$ cat src/rtl/hsv_pixel_rx_pkg.sv
// Shared image geometry, pixel word layout and receiver state encoding
// for the Pi-to-FPGA pixel link.
package hsv_pixel_rx_pkg;

    localparam int LENGTH   = 32;
    localparam int WIDTH    = 32;
    localparam int HSV_BITS = 24;

    // Hue sits in the LSBs, so it is the first byte shifted in from the Pi.
    typedef struct packed {
        logic [7:0] value;
        logic [7:0] saturation;
        logic [7:0] hue;
    } hsv_t;

    localparam logic [0:0] ST_IDLE = 1'b0;
    localparam logic [0:0] ST_RECV = 1'b1;

    typedef enum logic [0:0] {
        IDLE = ST_IDLE,
        RECV = ST_RECV
    } rx_state_t;

endpackage

$ cat src/rtl/hsv_pixel_rx_sync.sv
// Brings the Pi bit clock and data line into the fpga_clk domain and
// flags each rising edge of the bit clock together with its data bit.
module sync_edge_detect #(
    parameter int SYNC_STAGES = 2
) (
    input  logic clk,
    input  logic rst,
    input  logic pi_clk,
    input  logic data_in,
    output logic data_sync,
    output logic rise
);

    logic [SYNC_STAGES-1:0] r_clk_sync;
    logic [SYNC_STAGES-1:0] r_data_sync;
    logic                   r_clk_prev;

    // NOTE: non-blocking assignments make every stage take the previous stage's old value, which is what forms the chain.
    always_ff @(posedge clk) begin
        if (rst) begin
            r_clk_sync  <= '0;
            r_data_sync <= '0;
            r_clk_prev  <= 1'b0;
        end else begin
            r_clk_sync  <= {r_clk_sync[SYNC_STAGES-2:0], pi_clk};
            r_data_sync <= {r_data_sync[SYNC_STAGES-2:0], data_in};
            r_clk_prev  <= r_clk_sync[SYNC_STAGES-1];
        end
    end

    // Data and clock leave the chains at the same depth, so the bit lines up with its edge.
    assign data_sync = r_data_sync[SYNC_STAGES-1];
    assign rise      = r_clk_sync[SYNC_STAGES-1] & ~r_clk_prev;

endmodule

$ cat src/rtl/hsv_pixel_rx.sv
// Serial HSV pixel receiver: assembles 24-bit words LSB first, tags each
// with its row/column, frames LENGTH x WIDTH pixels and aborts on a stall.
module hsv_pixel_rx #(
    parameter int LENGTH         = hsv_pixel_rx_pkg::LENGTH,
    parameter int WIDTH          = hsv_pixel_rx_pkg::WIDTH,
    parameter int HSV_BITS       = hsv_pixel_rx_pkg::HSV_BITS,
    parameter int SYNC_STAGES    = 2,
    parameter int TIMEOUT_CYCLES = 65536
) (
    input  logic                      fpga_clk,
    input  logic                      rst,
    input  logic                      pi_clk,
    input  logic                      data_in,
    output logic                      pix_valid,
    output logic [HSV_BITS-1:0]       pix_hsv,
    output logic [$clog2(LENGTH)-1:0] pix_row,
    output logic [$clog2(WIDTH)-1:0]  pix_col,
    output logic                      frame_done,
    output logic                      frame_abort,
    output logic                      busy
);
    import hsv_pixel_rx_pkg::*;

    localparam int ROW_W = $clog2(LENGTH);
    localparam int COL_W = $clog2(WIDTH);
    localparam int BIT_W = $clog2(HSV_BITS);
    localparam int TMO_W = $clog2(TIMEOUT_CYCLES);

    logic w_rise;
    logic w_data;

    sync_edge_detect #(
        .SYNC_STAGES(SYNC_STAGES)
    ) u_sync (
        .clk      (fpga_clk),
        .rst      (rst),
        .pi_clk   (pi_clk),
        .data_in  (data_in),
        .data_sync(w_data),
        .rise     (w_rise)
    );

    rx_state_t           r_state;
    logic [BIT_W-1:0]    r_bit_cnt;
    logic [HSV_BITS-1:0] r_shift;
    logic [ROW_W-1:0]    r_row;
    logic [COL_W-1:0]    r_col;
    logic [TMO_W-1:0]    r_tmo;

    logic                r_pix_valid;
    logic [HSV_BITS-1:0] r_pix_hsv;
    logic [ROW_W-1:0]    r_pix_row;
    logic [COL_W-1:0]    r_pix_col;
    logic                r_frame_done;
    logic                r_frame_abort;

    logic [HSV_BITS-1:0] w_word;
    logic                w_word_last;
    logic                w_col_last;
    logic                w_row_last;
    logic                w_tmo_expired;

    // NOTE: w_word gets its full default before the single-bit override, so no latch is inferred.
    always_comb begin
        w_word            = r_shift;
        w_word[r_bit_cnt] = w_data;
    end

    assign w_word_last   = (r_bit_cnt == BIT_W'(HSV_BITS - 1));
    assign w_col_last    = (r_col == COL_W'(WIDTH - 1));
    assign w_row_last    = (r_row == ROW_W'(LENGTH - 1));
    assign w_tmo_expired = (r_tmo == TMO_W'(TIMEOUT_CYCLES - 1));

    always_ff @(posedge fpga_clk) begin
        if (rst) begin
            r_state       <= IDLE;
            r_bit_cnt     <= '0;
            r_shift       <= '0;
            r_row         <= '0;
            r_col         <= '0;
            r_tmo         <= '0;
            r_pix_valid   <= 1'b0;
            r_pix_hsv     <= '0;
            r_pix_row     <= '0;
            r_pix_col     <= '0;
            r_frame_done  <= 1'b0;
            r_frame_abort <= 1'b0;
        end else begin
            r_pix_valid   <= 1'b0;
            r_frame_done  <= 1'b0;
            r_frame_abort <= 1'b0;

            // An edge always wins over an expiring timeout.
            if (w_rise) begin
                r_tmo   <= '0;
                r_shift <= w_word;
                r_state <= RECV;
                if (w_word_last) begin
                    r_bit_cnt   <= '0;
                    r_pix_valid <= 1'b1;
                    r_pix_hsv   <= w_word;
                    r_pix_row   <= r_row;
                    r_pix_col   <= r_col;
                    if (w_col_last) begin
                        r_col <= '0;
                        if (w_row_last) begin
                            r_row        <= '0;
                            r_frame_done <= 1'b1;
                            r_state      <= IDLE;
                        end else begin
                            r_row <= r_row + 1'b1;
                        end
                    end else begin
                        r_col <= r_col + 1'b1;
                    end
                end else begin
                    r_bit_cnt <= r_bit_cnt + 1'b1;
                end
            end else if (r_state == RECV) begin
                if (w_tmo_expired) begin
                    r_frame_abort <= 1'b1;
                    r_state       <= IDLE;
                    r_bit_cnt     <= '0;
                    r_shift       <= '0;
                    r_row         <= '0;
                    r_col         <= '0;
                    r_tmo         <= '0;
                end else begin
                    r_tmo <= r_tmo + 1'b1;
                end
            end
        end
    end

    assign pix_valid   = r_pix_valid;
    assign pix_hsv     = r_pix_hsv;
    assign pix_row     = r_pix_row;
    assign pix_col     = r_pix_col;
    assign frame_done  = r_frame_done;
    assign frame_abort = r_frame_abort;
    assign busy        = (r_state == RECV);

endmodule
$ cat config.mk
export PLATFORM = ihp-sg13g2
export DESIGN_NAME = hsv_pixel_rx
export DESIGN_NICKNAME = d
export VERILOG_FILES = /design/src/rtl/hsv_pixel_rx_pkg.sv /design/src/rtl/hsv_pixel_rx_sync.sv /design/src/rtl/hsv_pixel_rx.sv
export SDC_FILE = /design/constraint.sdc
export NUM_CORES = 1
export LEC_CHECK = 0
export ABC_AREA = 1
export BUFFER_PORTS_ARGS = -buffer_cell sg13g2_buf_1
export CAP_MARGIN = 30
export CORE_UTILIZATION = 53
export DETAILED_ROUTE_END_ITERATION = 12
export GPL_TIMING_DRIVEN = 0
export PLACE_DENSITY = 0.83
export SYNTH_ARGS = -nofsm -noshare
export SYNTH_HDL_FRONTEND = slang
export SYNTH_HIERARCHICAL = 1
export SYNTH_SLANG_ARGS = --single-unit
export TNS_END_PERCENT = 100
$ cat constraint.sdc
create_clock -name fpga_clk -period 1.24 [get_ports fpga_clk]
set_input_delay 0.062 -clock fpga_clk [delete_from_list [all_inputs] [get_ports fpga_clk]]
set_output_delay 0.062 -clock fpga_clk [all_outputs]
set_load 0.02 [all_outputs]
# Word-level counts from Yosys, hierarchy flattened
# Index checks and enable logic that the tools add are counted.
[classes]
n_addsub = 4
magnitude_cmp = 2
eq_ne = 6
muxes = 27
bitwise_logic = 6
n_reduce_logical = 11
[op_table]
columns = ["op", "n"]
rows = [
  ["two-way mux 24 bit", 3],
  ["two-way mux 5 bit", 11],
  ["bitwise mux 24 bit", 1],
  ["adder 16 x 1 -> 16 bit, second input constant", 1],
  ["equality test 16 bit, second input constant", 1],
  ["two-way mux 16 bit", 1],
  ["adder 5 x 1 -> 5 bit, second input constant", 3],
  ["equality test 5 bit, second input constant", 3],
  ["two-way mux 1 bit", 10],
  ["< comparator 5 x 6 -> 1 bit, second input constant", 1],
  ["demux 1 bit (select 5 bit)", 1],
  [">= comparator 5 x 1 -> 1 bit, second input constant", 1],
  ["NOT 1 bit", 5],
  ["inequality test 2 bit, second input constant", 2],
  ["AND reduction 2 bit", 2],
  ["AND reduction 4 bit", 1],
  ["nonzero test 2 bit", 2],
  ["OR reduction 2 bit", 2],
  ["OR reduction 4 bit", 1],
  ["AND reduction 3 bit", 1],
  ["OR reduction 3 bit", 1],
  ["bitwise AND 1 bit", 1],
  ["logical AND 1 bit", 1],
]
[totals]
ff_bits = 98
in_bits = 4
output_inout_bits = 38
wordCells = 71

# Depth between registers and ports, before layout
# Gate-level depths: netlist of run 1.
[logic_depth]
word_depth = 6
mapped_depth = 10
mapped_depth_nobuf = 9

# Cells and area by module
# Netlist of run 1, hierarchy kept.
[by_module_without_submodules]
columns = ["module", "instances", "cells_each", "area_per_inst_um2", "seq_area_each_um2"]
rows = [
  ["hsv_pixel_rx", 1, 556, 8319.0, 4507.0],
  ["sync_edge_detect", 1, 17, 357.4, 244.9],
]

# Worst setup path before layout of run 1
# OpenSTA, ideal clock, no wires.
[synth_timing]
path_type = "register -> register"
start = "register r_state, in the netlist busy"
end = "register r_shift[0]"
setup_time_ns = 0.126
arrival_ns = 1.096
required_ns = 1.114
path_slack_ns = 0.018
stages_incl_launch_ff = 9
n_path_buf = 1
synth_period_minus_slack_ns = 1.222
path_cell_list = "dfrbpq_1 > inv_1 > nor3_2 > nand4_1 > nand2_2 > inv_8 > buf_8 > nand2_1 > a21oi_1"
[synth_between]
elab_chain_len = 2
[synth_rtl]
columns = ["element", "line_no", "text"]
rows = [
  ["from (decl)", "hsv_pixel_rx.sv:43", "rx_state_t r_state;"],
  ["from (signal assigned)", "hsv_pixel_rx.sv:76", "r_state <= IDLE;"],
  ["from (signal assigned)", "hsv_pixel_rx.sv:97", "r_state <= RECV;"],
  ["from (signal assigned)", "hsv_pixel_rx.sv:109", "r_state <= IDLE;"],
  ["nonzero test 2 bit (no source line)", "n/a", ""],
  ["AND reduction 2 bit (no source line)", "n/a", ""],
  ["to (signal assigned)", "hsv_pixel_rx.sv:96", "r_shift <= w_word;"],
  ["to (decl)", "hsv_pixel_rx.sv:45", "logic [HSV_BITS-1:0] r_shift;"],
]
# Every way passes these cells.
# A chain may end at the register's enable or synchronous reset.

# Worst setup path in the final report of run 1
[layout_timing]
start = "register r_tmo[1]"
end = "register r_shift[21]"
[layout_between]
elab_chain_len = 3
[layout_rtl]
columns = ["element", "line_no", "text"]
rows = [
  ["from (decl)", "hsv_pixel_rx.sv:48", "logic [TMO_W-1:0] r_tmo;"],
  ["from (signal assigned)", "hsv_pixel_rx.sv:129", "r_tmo <= r_tmo + 1'b1;"],
  ["equality test 16 bit", "hsv_pixel_rx.sv:72", "assign w_tmo_expired = (r_tmo == TMO_W'(TIMEOUT_CYCLES - 1));"],
  ["nonzero test 2 bit (no source line)", "n/a", ""],
  ["AND reduction 2 bit (no source line)", "n/a", ""],
]
# Every way passes these cells.

==> results.sh, run 1 <==
export IMPL_ctsHtreeMaxLevel=4
export IMPL_crit_path_max_fanout=4
export IMPL_chipHeight_um=163
export IMPL_worst_setup_path_start="r_tmo[1]"
export IMPL_avgSynthCellArea_um2=15.1
export IMPL_clock_tree_from_tritoncts="done"
export IMPL_drt_pass1_iter_count=5
export IMPL_drc_violation_count_after_routing=0
export IMPL_final_max_slew_viol_count=0
export IMPL_ctsLongestPathBuffers=2
export IMPL_place_port_buffers=41
export IMPL_setup_viol=43
export IMPL_slew_limit_headroom_pct=89.5
export IMPL_syn_inst=573
export IMPL_place_hpwl_um=12200
export IMPL_hold_wc_path_type="primary input to flop"
export IMPL_post_synth_instance_area_mm2=0.00868
export IMPL_cp_arrival_ns=1.62
export IMPL_wl_um=20100
export IMPL_required_time_at_the_endpoint_of_the_critical_path_ns=1.45
export IMPL_synth_warnings=4
export IMPL_io_pins=42
export IMPL_final_critical_path_setup_slack_ns=-0.168
export IMPL_route_antenna_remaining_nets=0
export IMPL_fraction_of_layout_cells_with_a_size_suffix_above_1_pct=19.5
export IMPL_floorplan_core_area_mm2=0.0159
export IMPL_track_usage_pct=9.06
export IMPL_clock_fmax_ghz=0.710
export IMPL_layout_nets=817
export IMPL_metal3RoutedLength_um=7580
export IMPL_num_rows=33
export IMPL_dr_wl_metal4_um=2040
export IMPL_detail_route_iter0_violations=363
export IMPL_grt_first_pass_wirelength_um=27600
export IMPL_largest_net_degree_at_the_start_of_global_routing=17
export IMPL_first_global_vias=4334
export IMPL_final_hold_viol_count=0
export IMPL_finClkSkew_ns=0.00692
export IMPL_cts_sinks=97
export IMPL_crit_reg2reg_launch="r_tmo[1]"
export IMPL_postSynthRegisterBits=97
export IMPL_start_kind="flop"
export IMPL_num_vias=4799
export IMPL_startpoint_of_the_most_critical_hold_path="rst"
export IMPL_outcome="finished, violations left"
export IMPL_timing_critical_path_to_type="flop"
export IMPL_critPathMostFrequentCell="nand2_2"
export IMPL_worst_path_buf_inv=5
export IMPL_route_detailed_wl_per_inst_um=24.4
export IMPL_cpMaxStageDelayCell="dfrbpq_2"
export IMPL_final_period_utilization_pct=114
export IMPL_commonest_cells_after_routing_fill_and_taps_aside="buf_1, tiehi, dfrbpq_1"
export IMPL_final_min_clock_period_ns=1.41
export IMPL_worst_setup_path_type="flop to flop"
export IMPL_floorplan_tapcells=0
export IMPL_cellPowerDensity_mw_per_mm2=545
export IMPL_clk_pin_slew_ns=0.04
export IMPL_area_growth_syn_to_layout_pct=34.1
export IMPL_vias_per_cell=5.81
export IMPL_die_x_um=163
export IMPL_worst_ir_drop_vdd_mv=17.4
export IMPL_failed_checks="max-fanout violations, negative setup slack"
export IMPL_gate_family_responsible_for_the_most_delay_along_the_worst_path="simple AND/OR/NAND/NOR gates"
export IMPL_globalRoute_totalOverflow=0
export IMPL_antennaDiodeCount=0
export IMPL_gp_routability_congestion=0.471
export IMPL_place_detailed_instances=732
export IMPL_layout_cells_most_common="buf_1"
export IMPL_start_util_pct=54.5
export IMPL_cellLeakagePower_nw=356
export IMPL_grt_setup_unrepaired="true"
export IMPL_clkLatencyLatePin_ns=0.34
export IMPL_crit_path_cell_trace="nand2_2 -> nor2_2 -> nand2_2 -> nor3_2 -> nand4_1 -> buf_2 -> nand2_2 -> inv_8 -> buf_16 -> buf_1 -> buf_8 -> nand2_1 -> a21oi_1"
export IMPL_design_die_area_mm2=0.0266
export IMPL_drv_max_cap_violation_count=0
export IMPL_timing_setup_tns_ns=-4.44
export IMPL_tightest_pin_transition_ns=0.264
export IMPL_finish_cell_count_without_fillers=826
export IMPL_synth_cell_types=29
export IMPL_crit_path_max_incr_delay_ns=0.19
export IMPL_clock_root_buffer="buf_4"
export IMPL_fanout_violations=1
export IMPL_grt_antenna_before_repair=0
export IMPL_tritoncts_num_buffers=17
export IMPL_register_area_share_after_synthesis_pct=54.8
export IMPL_wirelength_metal2_um=10500
## path summary, 6_finish.rpt
check,end,slack (ns),depth (start not counted)
worst min-delay path,r_bit_cnt[4],0.21,4
worst max register to register,r_shift[21],-0.17,13
worst max-delay path,r_shift[21],-0.17,13
worst min register to register,u_sync/r_clk_sync[1],0.25,2
## worst reg2reg max path, stage by stage, from the launching register on
cell and delay (ns):
dfrbpq_2 0.19, nand2_2 0.08, nor2_2 0.09, nand2_2 0.07, nor3_2 0.11, nand4_1 0.15, buf_2 0.12, nand2_2 0.09
inv_8 0.04, buf_16 0.08, buf_1 0.08, buf_8 0.08, nand2_1 0.04, a21oi_1 0.07
## synth_stat cells, drive strengths merged
master,n,area [um2]
nand4,6,65.3
buf,27,261
dfrbpq,97,4750
tiehi,2,14.5
nor3,24,225
a22oi,1,10.8
inv,61,359
xnor2,1,14.5
nand3b,1,12.7
nand2,112,838
nor2b,27,245
a21oi,56,519
o21ai,36,327
a221oi,1,14.5
nor4,1,10.9
nor2,59,454
and2,3,27.2
nand2b,29,263
nand3,29,263
## routing by layer
layer | global-route usage, % | share of wire, %
Metal2 | 24.4 | 52
Metal3 | 12.7 | 38
Metal4 | 0.500 | 10
Metal5 | 0 | 0
## report_power, final
group	switching (mW)	internal [mW]	total, mW
registers	0.00693	4.24	4.25
logic	0.164	0.0863	0.251
clock network	0.827	1.01	1.84
## layout make-up
class | instances | area (um2)
Buffer | 26 | 347
Clock buffer | 17 | 392
Inverter | 61 | 394
Tie cell | 97 | 704
Multi-Input combinational cell | 386 | 3600
Clock inverter | 15 | 81.6
Sequential cell | 97 | 4770
Timing Repair Buffer | 127 | 1350
Fill cell | 650 | 4290
## logic make-up (layout without fill, tap and decap cells)
| logic type | Yosys count | after routing | synth area share [%] |
|---|---|---|---|
| buffers and inverters | 88 | 246 | 7.15 |
| XOR/XNOR | 1 | 1 | 0.167 |
| other | 2 | 97 | 0.167 |
| flip-flops | 97 | 97 | 54.8 |
| AND/OR/NAND/NOR | 291 | 291 | 27.7 |
| AO/OA/AOI/OAI | 94 | 94 | 10.0 |
## flip-flops by register name, indices dropped and copies added, names as in the netlist
register	count
pix_hsv	24
r_shift	23
r_tmo	16
pix_col	5
pix_row	5
r_bit_cnt	5
r_col	5
r_row	5
u_sync/r_clk_sync	2
u_sync/r_data_sync	2
busy	1
frame_abort	1
frame_done	1
pix_valid	1
u_sync/r_clk_prev	1
## repair_timing
action                                  in CTS  in global routing
endpoints found under the setup margin      84                 82
hold buffers                                 5                  0
setup buffers                               21                 41
hold endpoints to repair                     5                  0
gates resized for setup                     66                 87
pin swaps                                   13                 30
## through the flow
step	total power [mW]	setup slack, ns	hold slack [ns]	area [um2]	utilization [%]
6_report	6.34	-0.168	0.208	11600	73.1
5_1_grt	6.50	-0.269	0.210	11600	73.1
4_1_cts	6.30	-0.0626	0.197	10900	68.3
3_5_place_dp	4.46	-0.615	0.207	9830	61.7
3_3_place_gp	4.45	-0.193	0.205	9660	60.7
2_1_floorplan	4.41	0.0181	0.115	9370	-
(Power assumes the default switching activity.)
==> run 2: changes to the inputs <==
--- a/config.mk
+++ b/config.mk
@@ -6,11 +6,10 @@
 export NUM_CORES = 1
 export LEC_CHECK = 0
-export ABC_AREA = 1
 export BUFFER_PORTS_ARGS = -buffer_cell sg13g2_buf_1
 export CAP_MARGIN = 30
-export CORE_UTILIZATION = 53
+export CORE_UTILIZATION = 54
 export DETAILED_ROUTE_END_ITERATION = 12
 export GPL_TIMING_DRIVEN = 0
-export PLACE_DENSITY = 0.83
+export PLACE_DENSITY = 0.84
 export SYNTH_ARGS = -nofsm -noshare
 export SYNTH_HDL_FRONTEND = slang
==> constraint.sdc (replaced) <==
create_clock -name fpga_clk -period 1.24 [get_ports fpga_clk]
set_input_delay 0.124 -clock fpga_clk [delete_from_list [all_inputs] [get_ports fpga_clk]]
set_output_delay 0.124 -clock fpga_clk [all_outputs]
set_load 0.02 [all_outputs]
==> run 2 against run 1 <==
Net effect: clock skew rose by 0.0046 ns; core utilization fell by 0.29 points; critical path depth fell by 6; final cell count fell by 3.1%; design area rose by 0.73%; combinational power fell by 20%; global-route usage rose by 0.22 points; the run ends with max-fanout violations unresolved; largest cell class unchanged; clock-buffer cell count did not move; clock power barely moved.
==> results.sh, run 2 <==
export IMPL_setup_viol=0
export IMPL_syn_inst=544
export IMPL_clock_fmax_ghz=0.807
export IMPL_required_time_at_the_endpoint_of_the_critical_path_ns=1.47
export IMPL_slew_limit_headroom_pct=89.2
export IMPL_clkLatencyLatePin_ns=0.34
export IMPL_finClkSkew_ns=0.0115
export IMPL_hold_wc_path_type="primary input to flop"
export IMPL_wl_um=19000
export IMPL_vias_per_cell=6.00
export IMPL_cellLeakagePower_nw=356
export IMPL_clk_pin_slew_ns=0.04
export IMPL_design_die_area_mm2=0.0270
export IMPL_whs_path_depth=2
export IMPL_die_x_um=164
export IMPL_detail_route_iter0_violations=548
export IMPL_tightest_hold_margin_ns=0.00983
export IMPL_grt_antenna_before_repair=0
export IMPL_start_util_pct=56.1
export IMPL_cp_arrival_ns=1.47
export IMPL_avgSynthCellArea_um2=16.6
export IMPL_synth_warnings=4
export IMPL_crit_path_max_fanout=8
export IMPL_first_global_vias=4556
export IMPL_timing_critical_path_to_type="flop"
export IMPL_fraction_of_layout_cells_with_a_size_suffix_above_1_pct=16.0
export IMPL_cts_sinks=97
export IMPL_timing_setup_tns_ns=0
export IMPL_ctsLongestPathBuffers=2
export IMPL_yosysTopAreaCell="dfrbpq_1"
export IMPL_fanout_violations=1
export IMPL_route_detailed_wl_per_inst_um=23.8
export IMPL_chipHeight_um=164
export IMPL_tightest_pin_transition_ns=0.272
export IMPL_commonest_cells_after_routing_fill_and_taps_aside="buf_1, tiehi, dfrbpq_1"
export IMPL_start_kind="flop"
export IMPL_grt_first_pass_wirelength_um=28800
export IMPL_drc_violation_count_after_routing=0
export IMPL_largest_reg_flops=24
export IMPL_synth_common_cells="dfrbpq_1, o21ai_1, a21oi_1"
export IMPL_io_pins=42
export IMPL_sum_of_internal_switching_and_leakage_power_mw=6.27
export IMPL_grt_setup_unrepaired="true"
export IMPL_worst_setup_path_type="flop to flop"
export IMPL_floorplan_core_area_mm2=0.0161
export IMPL_n_fill_cell=668
export IMPL_final_hold_viol_count=0
export IMPL_final_min_clock_period_ns=1.24
export IMPL_num_rows=33
export IMPL_route_antenna_remaining_nets=0
export IMPL_largest_net_degree_at_the_start_of_global_routing=17
export IMPL_drv_max_cap_violation_count=0
export IMPL_area_growth_syn_to_layout_pct=29.7
export IMPL_postSynthRegisterBits=97
export IMPL_worst_ir_drop_vdd_mv=8.85
export IMPL_drt_pass1_iter_count=4
export IMPL_reg2reg_setup_slack_ns=0.00009
export IMPL_main_area_contributors_after_synthesis="dfrbpq_1, o21ai_1, a21oi_1"
export IMPL_post_synth_top_count_cell="dfrbpq_1"
export IMPL_num_vias=4803
export IMPL_antennaDiodeCount=0
export IMPL_globalRoute_totalOverflow=0
export IMPL_failed_checks="max-fanout violations"
export IMPL_startpoint_of_the_most_critical_hold_path="rst"
export IMPL_worst_min_delay_path_endpoint="u_sync/r_data_sync[0]"
export IMPL_register_area_share_after_synthesis_pct=52.6
export IMPL_final_max_slew_viol_count=0
export IMPL_final_util_pct=72.8
export IMPL_regToRegEndpoint="r_shift[21]"
export IMPL_cellPowerDensity_mw_per_mm2=535
export IMPL_r2r_worst_path_cells=7
export IMPL_tritoncts_num_buffers=17
export IMPL_place_hpwl_um=13200
export IMPL_floorplan_tapcells=0
export IMPL_clock_tree_from_tritoncts="done"
export IMPL_synth_top_area_share_pct=52.6
export IMPL_layout_nets=791
export IMPL_clock_root_buffer="buf_4"
export IMPL_crit_reg2reg_launch="r_bit_cnt[1]"
export IMPL_place_port_buffers=41
export IMPL_post_synth_instance_area_mm2=0.00904
export IMPL_ys_flop_type="dfrbpq_1"
export IMPL_track_usage_pct=9.27
export IMPL_gp_routability_congestion=0.463
export IMPL_final_period_utilization_pct=100
export IMPL_synth_cell_types=36
export IMPL_ctsHtreeMaxLevel=4
export IMPL_layout_cells_most_common="buf_1"
export IMPL_outcome="finished, violations left"
run 2: how the worst max path moves through the flow:
stage	from	to	slack, ns	cells after the start
4_1_cts	r_tmo[1]	r_bit_cnt[2]	-0.01	10
3_3_place_gp	r_tmo[6]	r_shift[1]	-0.05	6
3_5_place_dp	r_tmo[1]	r_shift[2]	-0.55	10
5_1_grt	r_bit_cnt[1]	r_shift[1]	-0.06	7
6_report	r_bit_cnt[1]	r_shift[21]	0.00009	7
2_1_floorplan	busy	r_shift[0]	0.05	7
run 2: metrics by stage:
stage / cells / instance area [um2] / setup slack [ns]
after global placement: 680 / 10000 / -0.0507
final: 800 / 11700 / 0.0000856
after detailed placement: 714 / 10300 / -0.545
after global routing: 800 / 11700 / -0.0636
after floorplan: 639 / 9730 / 0.0457
after CTS: 778 / 11300 / -0.0121
run 2: critical path, cell delays in order, from the launching register on:
cell and delay [ns]:
dfrbpq_2 0.19, buf_2 0.09, buf_1 0.15, nand2b_2 0.18, buf_2 0.14, o21ai_1 0.17, a21oi_1 0.10, a21o_1 0.11
run 2: routing by layer:
layer   vias up  wire, um  global-route usage [%]
Metal1     2360         -                       -
Metal2     2136     10200                    25.0
Metal3      299      7240                    13.0
Metal4        8      1580                   0.490
Metal5        -        22                       0
run 2: cells by family (layout without fill, tap and decap cells):
family	after synthesis	count (layout)	share of synthesized area, %
DFF	97	97	52.6
and+or+nand+nor	218	218	22.1
other	2	97	0.161
xor gates and xnor gates	12	12	1.93
buffers and inverters	70	231	6.16
AOI/OAI and AO/OA	131	131	14.3
muxes	14	14	2.83
run 2: cell type report:
| cell class | instances | area [um2] | share of cell area, % |
|---|---|---|---|
| sequential | 97 | 4780 | 40.8 |
| clock inverter | 15 | 81.6 | 0.696 |
| tie | 97 | 704 | 6.00 |
| clock buffer | 17 | 392 | 3.34 |
| buffer | 40 | 406 | 3.47 |
| inverter | 21 | 122 | 1.04 |
| timing repair buffer | 138 | 1410 | 12.0 |
| multi-input combinational | 375 | 3830 | 32.7 |
run 2: where the power goes:
| part | internal (mW) | switching [mW] |
|---|---|---|
| Combinational | 0.0748 | 0.127 |
| Clock | 1.01 | 0.811 |
| Sequential | 4.24 | 0.00636 |
run 2: repair_timing:
| action | CTS | global route |
|---|---|---|
| setup buffers | 34 | 28 |
| cloned | 0 | 0 |
| setup endpoints to repair | 85 | 84 |
| hold buffers | 2 | 0 |
| hold endpoints to repair | 2 | 0 |
| pin swaps | 18 | 16 |
| resized for setup | 67 | 53 |
==> run 3: changes to the inputs <==
- CORE_UTILIZATION: 54 -> 55
- PLACE_DENSITY: 0.84 -> 0.83
- RECOVER_POWER: not set -> 25
- SETUP_SLACK_MARGIN: not set -> 0.2
- clock period: 1.24 -> 1.35 ns (I/O delays scaled with it)
==> run 3 against run 2 <==
Net effect: the run ends with max-fanout violations, negative setup slack unresolved; worst setup slack lost 0.054 ns; hold slack gained 0.073 ns; clock-buffer cell count is the same; critical endpoint is now r_shift[14].
==> results.sh, run 3 (synthesis gave the netlist of run 2 again) <==
export IMPL_floorplan_tapcells=0
export IMPL_r2r_worst_path_cells=10
export IMPL_chipHeight_um=163
export IMPL_final_util_pct=81.2
export IMPL_final_period_utilization_pct=104
export IMPL_largest_reg_flops=24
export IMPL_drt_pass1_iter_count=5
export IMPL_tightest_hold_margin_ns=0.0831
export IMPL_cts_sinks=97
export IMPL_timing_setup_tns_ns=-0.439
export IMPL_num_vias=5268
export IMPL_floorplan_core_area_mm2=0.0159
export IMPL_design_die_area_mm2=0.0266
export IMPL_vias_per_cell=6.47
export IMPL_first_global_vias=4720
export IMPL_cp_arrival_ns=1.64
export IMPL_clock_root_buffer="buf_4"
export IMPL_globalRoute_totalOverflow=0
export IMPL_tightest_pin_transition_ns=0.277
export IMPL_final_critical_path_setup_slack_ns=-0.0540
export IMPL_ctsHtreeMaxLevel=4
export IMPL_start_util_pct=56.8
export IMPL_critPathMostFrequentCell="buf_8"
export IMPL_commonest_cells_after_routing_fill_and_taps_aside="tiehi, dfrbpq_1, buf_1"
export IMPL_start_kind="flop"
export IMPL_crit_reg2reg_launch="r_tmo[2]"
export IMPL_final_hold_viol_count=0
export IMPL_clkLatencyLatePin_ns=0.35
export IMPL_antennaDiodeCount=0
export IMPL_fanout_violations=1
export IMPL_finClkSkew_ns=0.0110
export IMPL_wl_um=23800
export IMPL_clk_pin_slew_ns=0.04
export IMPL_cellInternalPower_mw=4.93
export IMPL_area_growth_syn_to_layout_pct=43.0
export IMPL_cellLeakagePower_nw=322
export IMPL_track_usage_pct=10.5
export IMPL_n_fill_cell=497
export IMPL_fraction_of_layout_cells_with_a_size_suffix_above_1_pct=24.1
export IMPL_cellPowerDensity_mw_per_mm2=454
export IMPL_worst_setup_path_start="r_tmo[2]"
export IMPL_grt_first_pass_wirelength_um=31600
export IMPL_timing_critical_path_to_type="flop"
export IMPL_finish_cell_count_without_fillers=814
export IMPL_p_seq_share_pct=66.4
export IMPL_crit_path_max_incr_delay_ns=0.20
export IMPL_hold_wc_path_type="primary input to flop"
export IMPL_power_clock_fraction_pct=29.4
export IMPL_crit_path_cell_trace="nand3_1 -> buf_2 -> buf_8 -> nor4_2 -> buf_8 -> buf_16 -> a21oi_2 -> buf_8 -> buf_16 -> a21o_1"
export IMPL_ctsLongestPathBuffers=2
export IMPL_tritoncts_num_buffers=17
export IMPL_setup_viol=11
export IMPL_final_max_slew_viol_count=0
export IMPL_outcome="finished, violations left"
export IMPL_layout_nets=805
export IMPL_largest_net_degree_at_the_start_of_global_routing=17
export IMPL_crit_end="r_shift[14]"
export IMPL_clock_tree_from_tritoncts="done"
export IMPL_slew_limit_headroom_pct=89.0
export IMPL_regToRegEndpoint="r_shift[14]"
export IMPL_layout_cells_most_common="tiehi"
export IMPL_worst_ir_drop_vdd_mv=9.35
export IMPL_grt_antenna_before_repair=0
export IMPL_place_port_buffers=41
export IMPL_failed_checks="max-fanout violations, negative setup slack"
export IMPL_num_rows=33
export IMPL_worst_setup_path_type="flop to flop"
export IMPL_placed_cell_area_mm2=0.0103
export IMPL_place_detailed_instances=714
export IMPL_swShare_pct=16.0
export IMPL_clock_fmax_ghz=0.712
export IMPL_die_x_um=163
export IMPL_drc_violation_count_after_routing=0
export IMPL_place_hpwl_um=13200
export IMPL_net_switching_power_mw=0.939
export IMPL_required_time_at_the_endpoint_of_the_critical_path_ns=1.59
export IMPL_crit_path_max_fanout=8
export IMPL_reg2reg_setup_slack_ns=-0.05
export IMPL_grt_setup_unrepaired="true"
export IMPL_drv_max_cap_violation_count=0
export IMPL_route_antenna_remaining_nets=0
export IMPL_gp_routability_congestion=0.463
export IMPL_detail_route_iter0_violations=721
export IMPL_route_detailed_wl_per_inst_um=29.3
export IMPL_post_route_cell_area_mm2=0.0129
export IMPL_combinationalPowerShare_pct=4.2
export IMPL_cpMaxStageDelayCell="dfrbpq_2"
export IMPL_io_pins=42
export IMPL_final_min_clock_period_ns=1.40
## run 3: area by class of cell
type                       instances  area [um2]  area share [%]
timing repair buffer             143        2050            15.9
buffer                            49         806            6.23
multi-input combinational        375        4000            30.9
tie                               97         704            5.44
inverter                          21         129           0.996
clock inverter                    15        81.6           0.631
clock buffer                      17         392            3.03
sequential                        97        4770            36.9
## run 3: power groups by stage
stage | combinational [mW] | sequential, mW | clock (mW)
finish | 0.249 | 3.90 | 1.72
global route | 0.267 | 3.89 | 1.86
CTS | 0.191 | 3.90 | 1.71
detailed placement | 0.138 | 3.94 | 0
global placement | 0.122 | 3.94 | 0
floorplan | 0.0943 | 3.94 | 0
## run 3: through the flow
stage	power, mW	worst slack, ns
after floorplan	4.04	0.200
after global placement	4.06	0.0443
after detailed placement	4.08	-0.478
after CTS	5.79	0.111
after global routing	6.02	-0.141
final	5.87	-0.0540
## run 3: worst min-delay path by stage
| stage | from | to | slack, ns | depth (start not counted) |
|---|---|---|---|---|
| after floorplan | rst | u_sync/r_clk_prev | 0.19 | 1 |
| after global placement | u_sync/r_clk_sync[0] | u_sync/r_clk_sync[1] | 0.25 | 1 |
| after detailed placement | u_sync/r_clk_sync[0] | u_sync/r_clk_sync[1] | 0.25 | 1 |
| after CTS | rst | u_sync/r_clk_prev | 0.02 | 2 |
| after global routing | rst | pix_row[2] | 0.06 | 3 |
| final | rst | pix_row[2] | 0.08 | 3 |
## run 3: worst max-delay path, delay by kind of cell, from the launching register on
family	cells	cell delay, ns
compound gates	2	0.22
buf+inv	6	0.61
flops	1	0.20
simple gates	2	0.27
## run 3: per-layer routing
| metal | wire length (um) | GRT usage, % | part of all wire, % |
|---|---|---|---|
| Metal3 | 8700 | 14.2 | 36 |
| Metal2 | 12300 | 28.1 | 52 |
| Metal5 | 38 | 0 | 0.16 |
| Metal4 | 2770 | 1.38 | 12 |
## run 3: timing repair
action,in CTS,in global routing
setup buffers,46,17
pin swaps,40,41
endpoints found under the hold margin,2,1
resized for setup,139,85
hold buffers,2,3
setup endpoints to repair,90,87
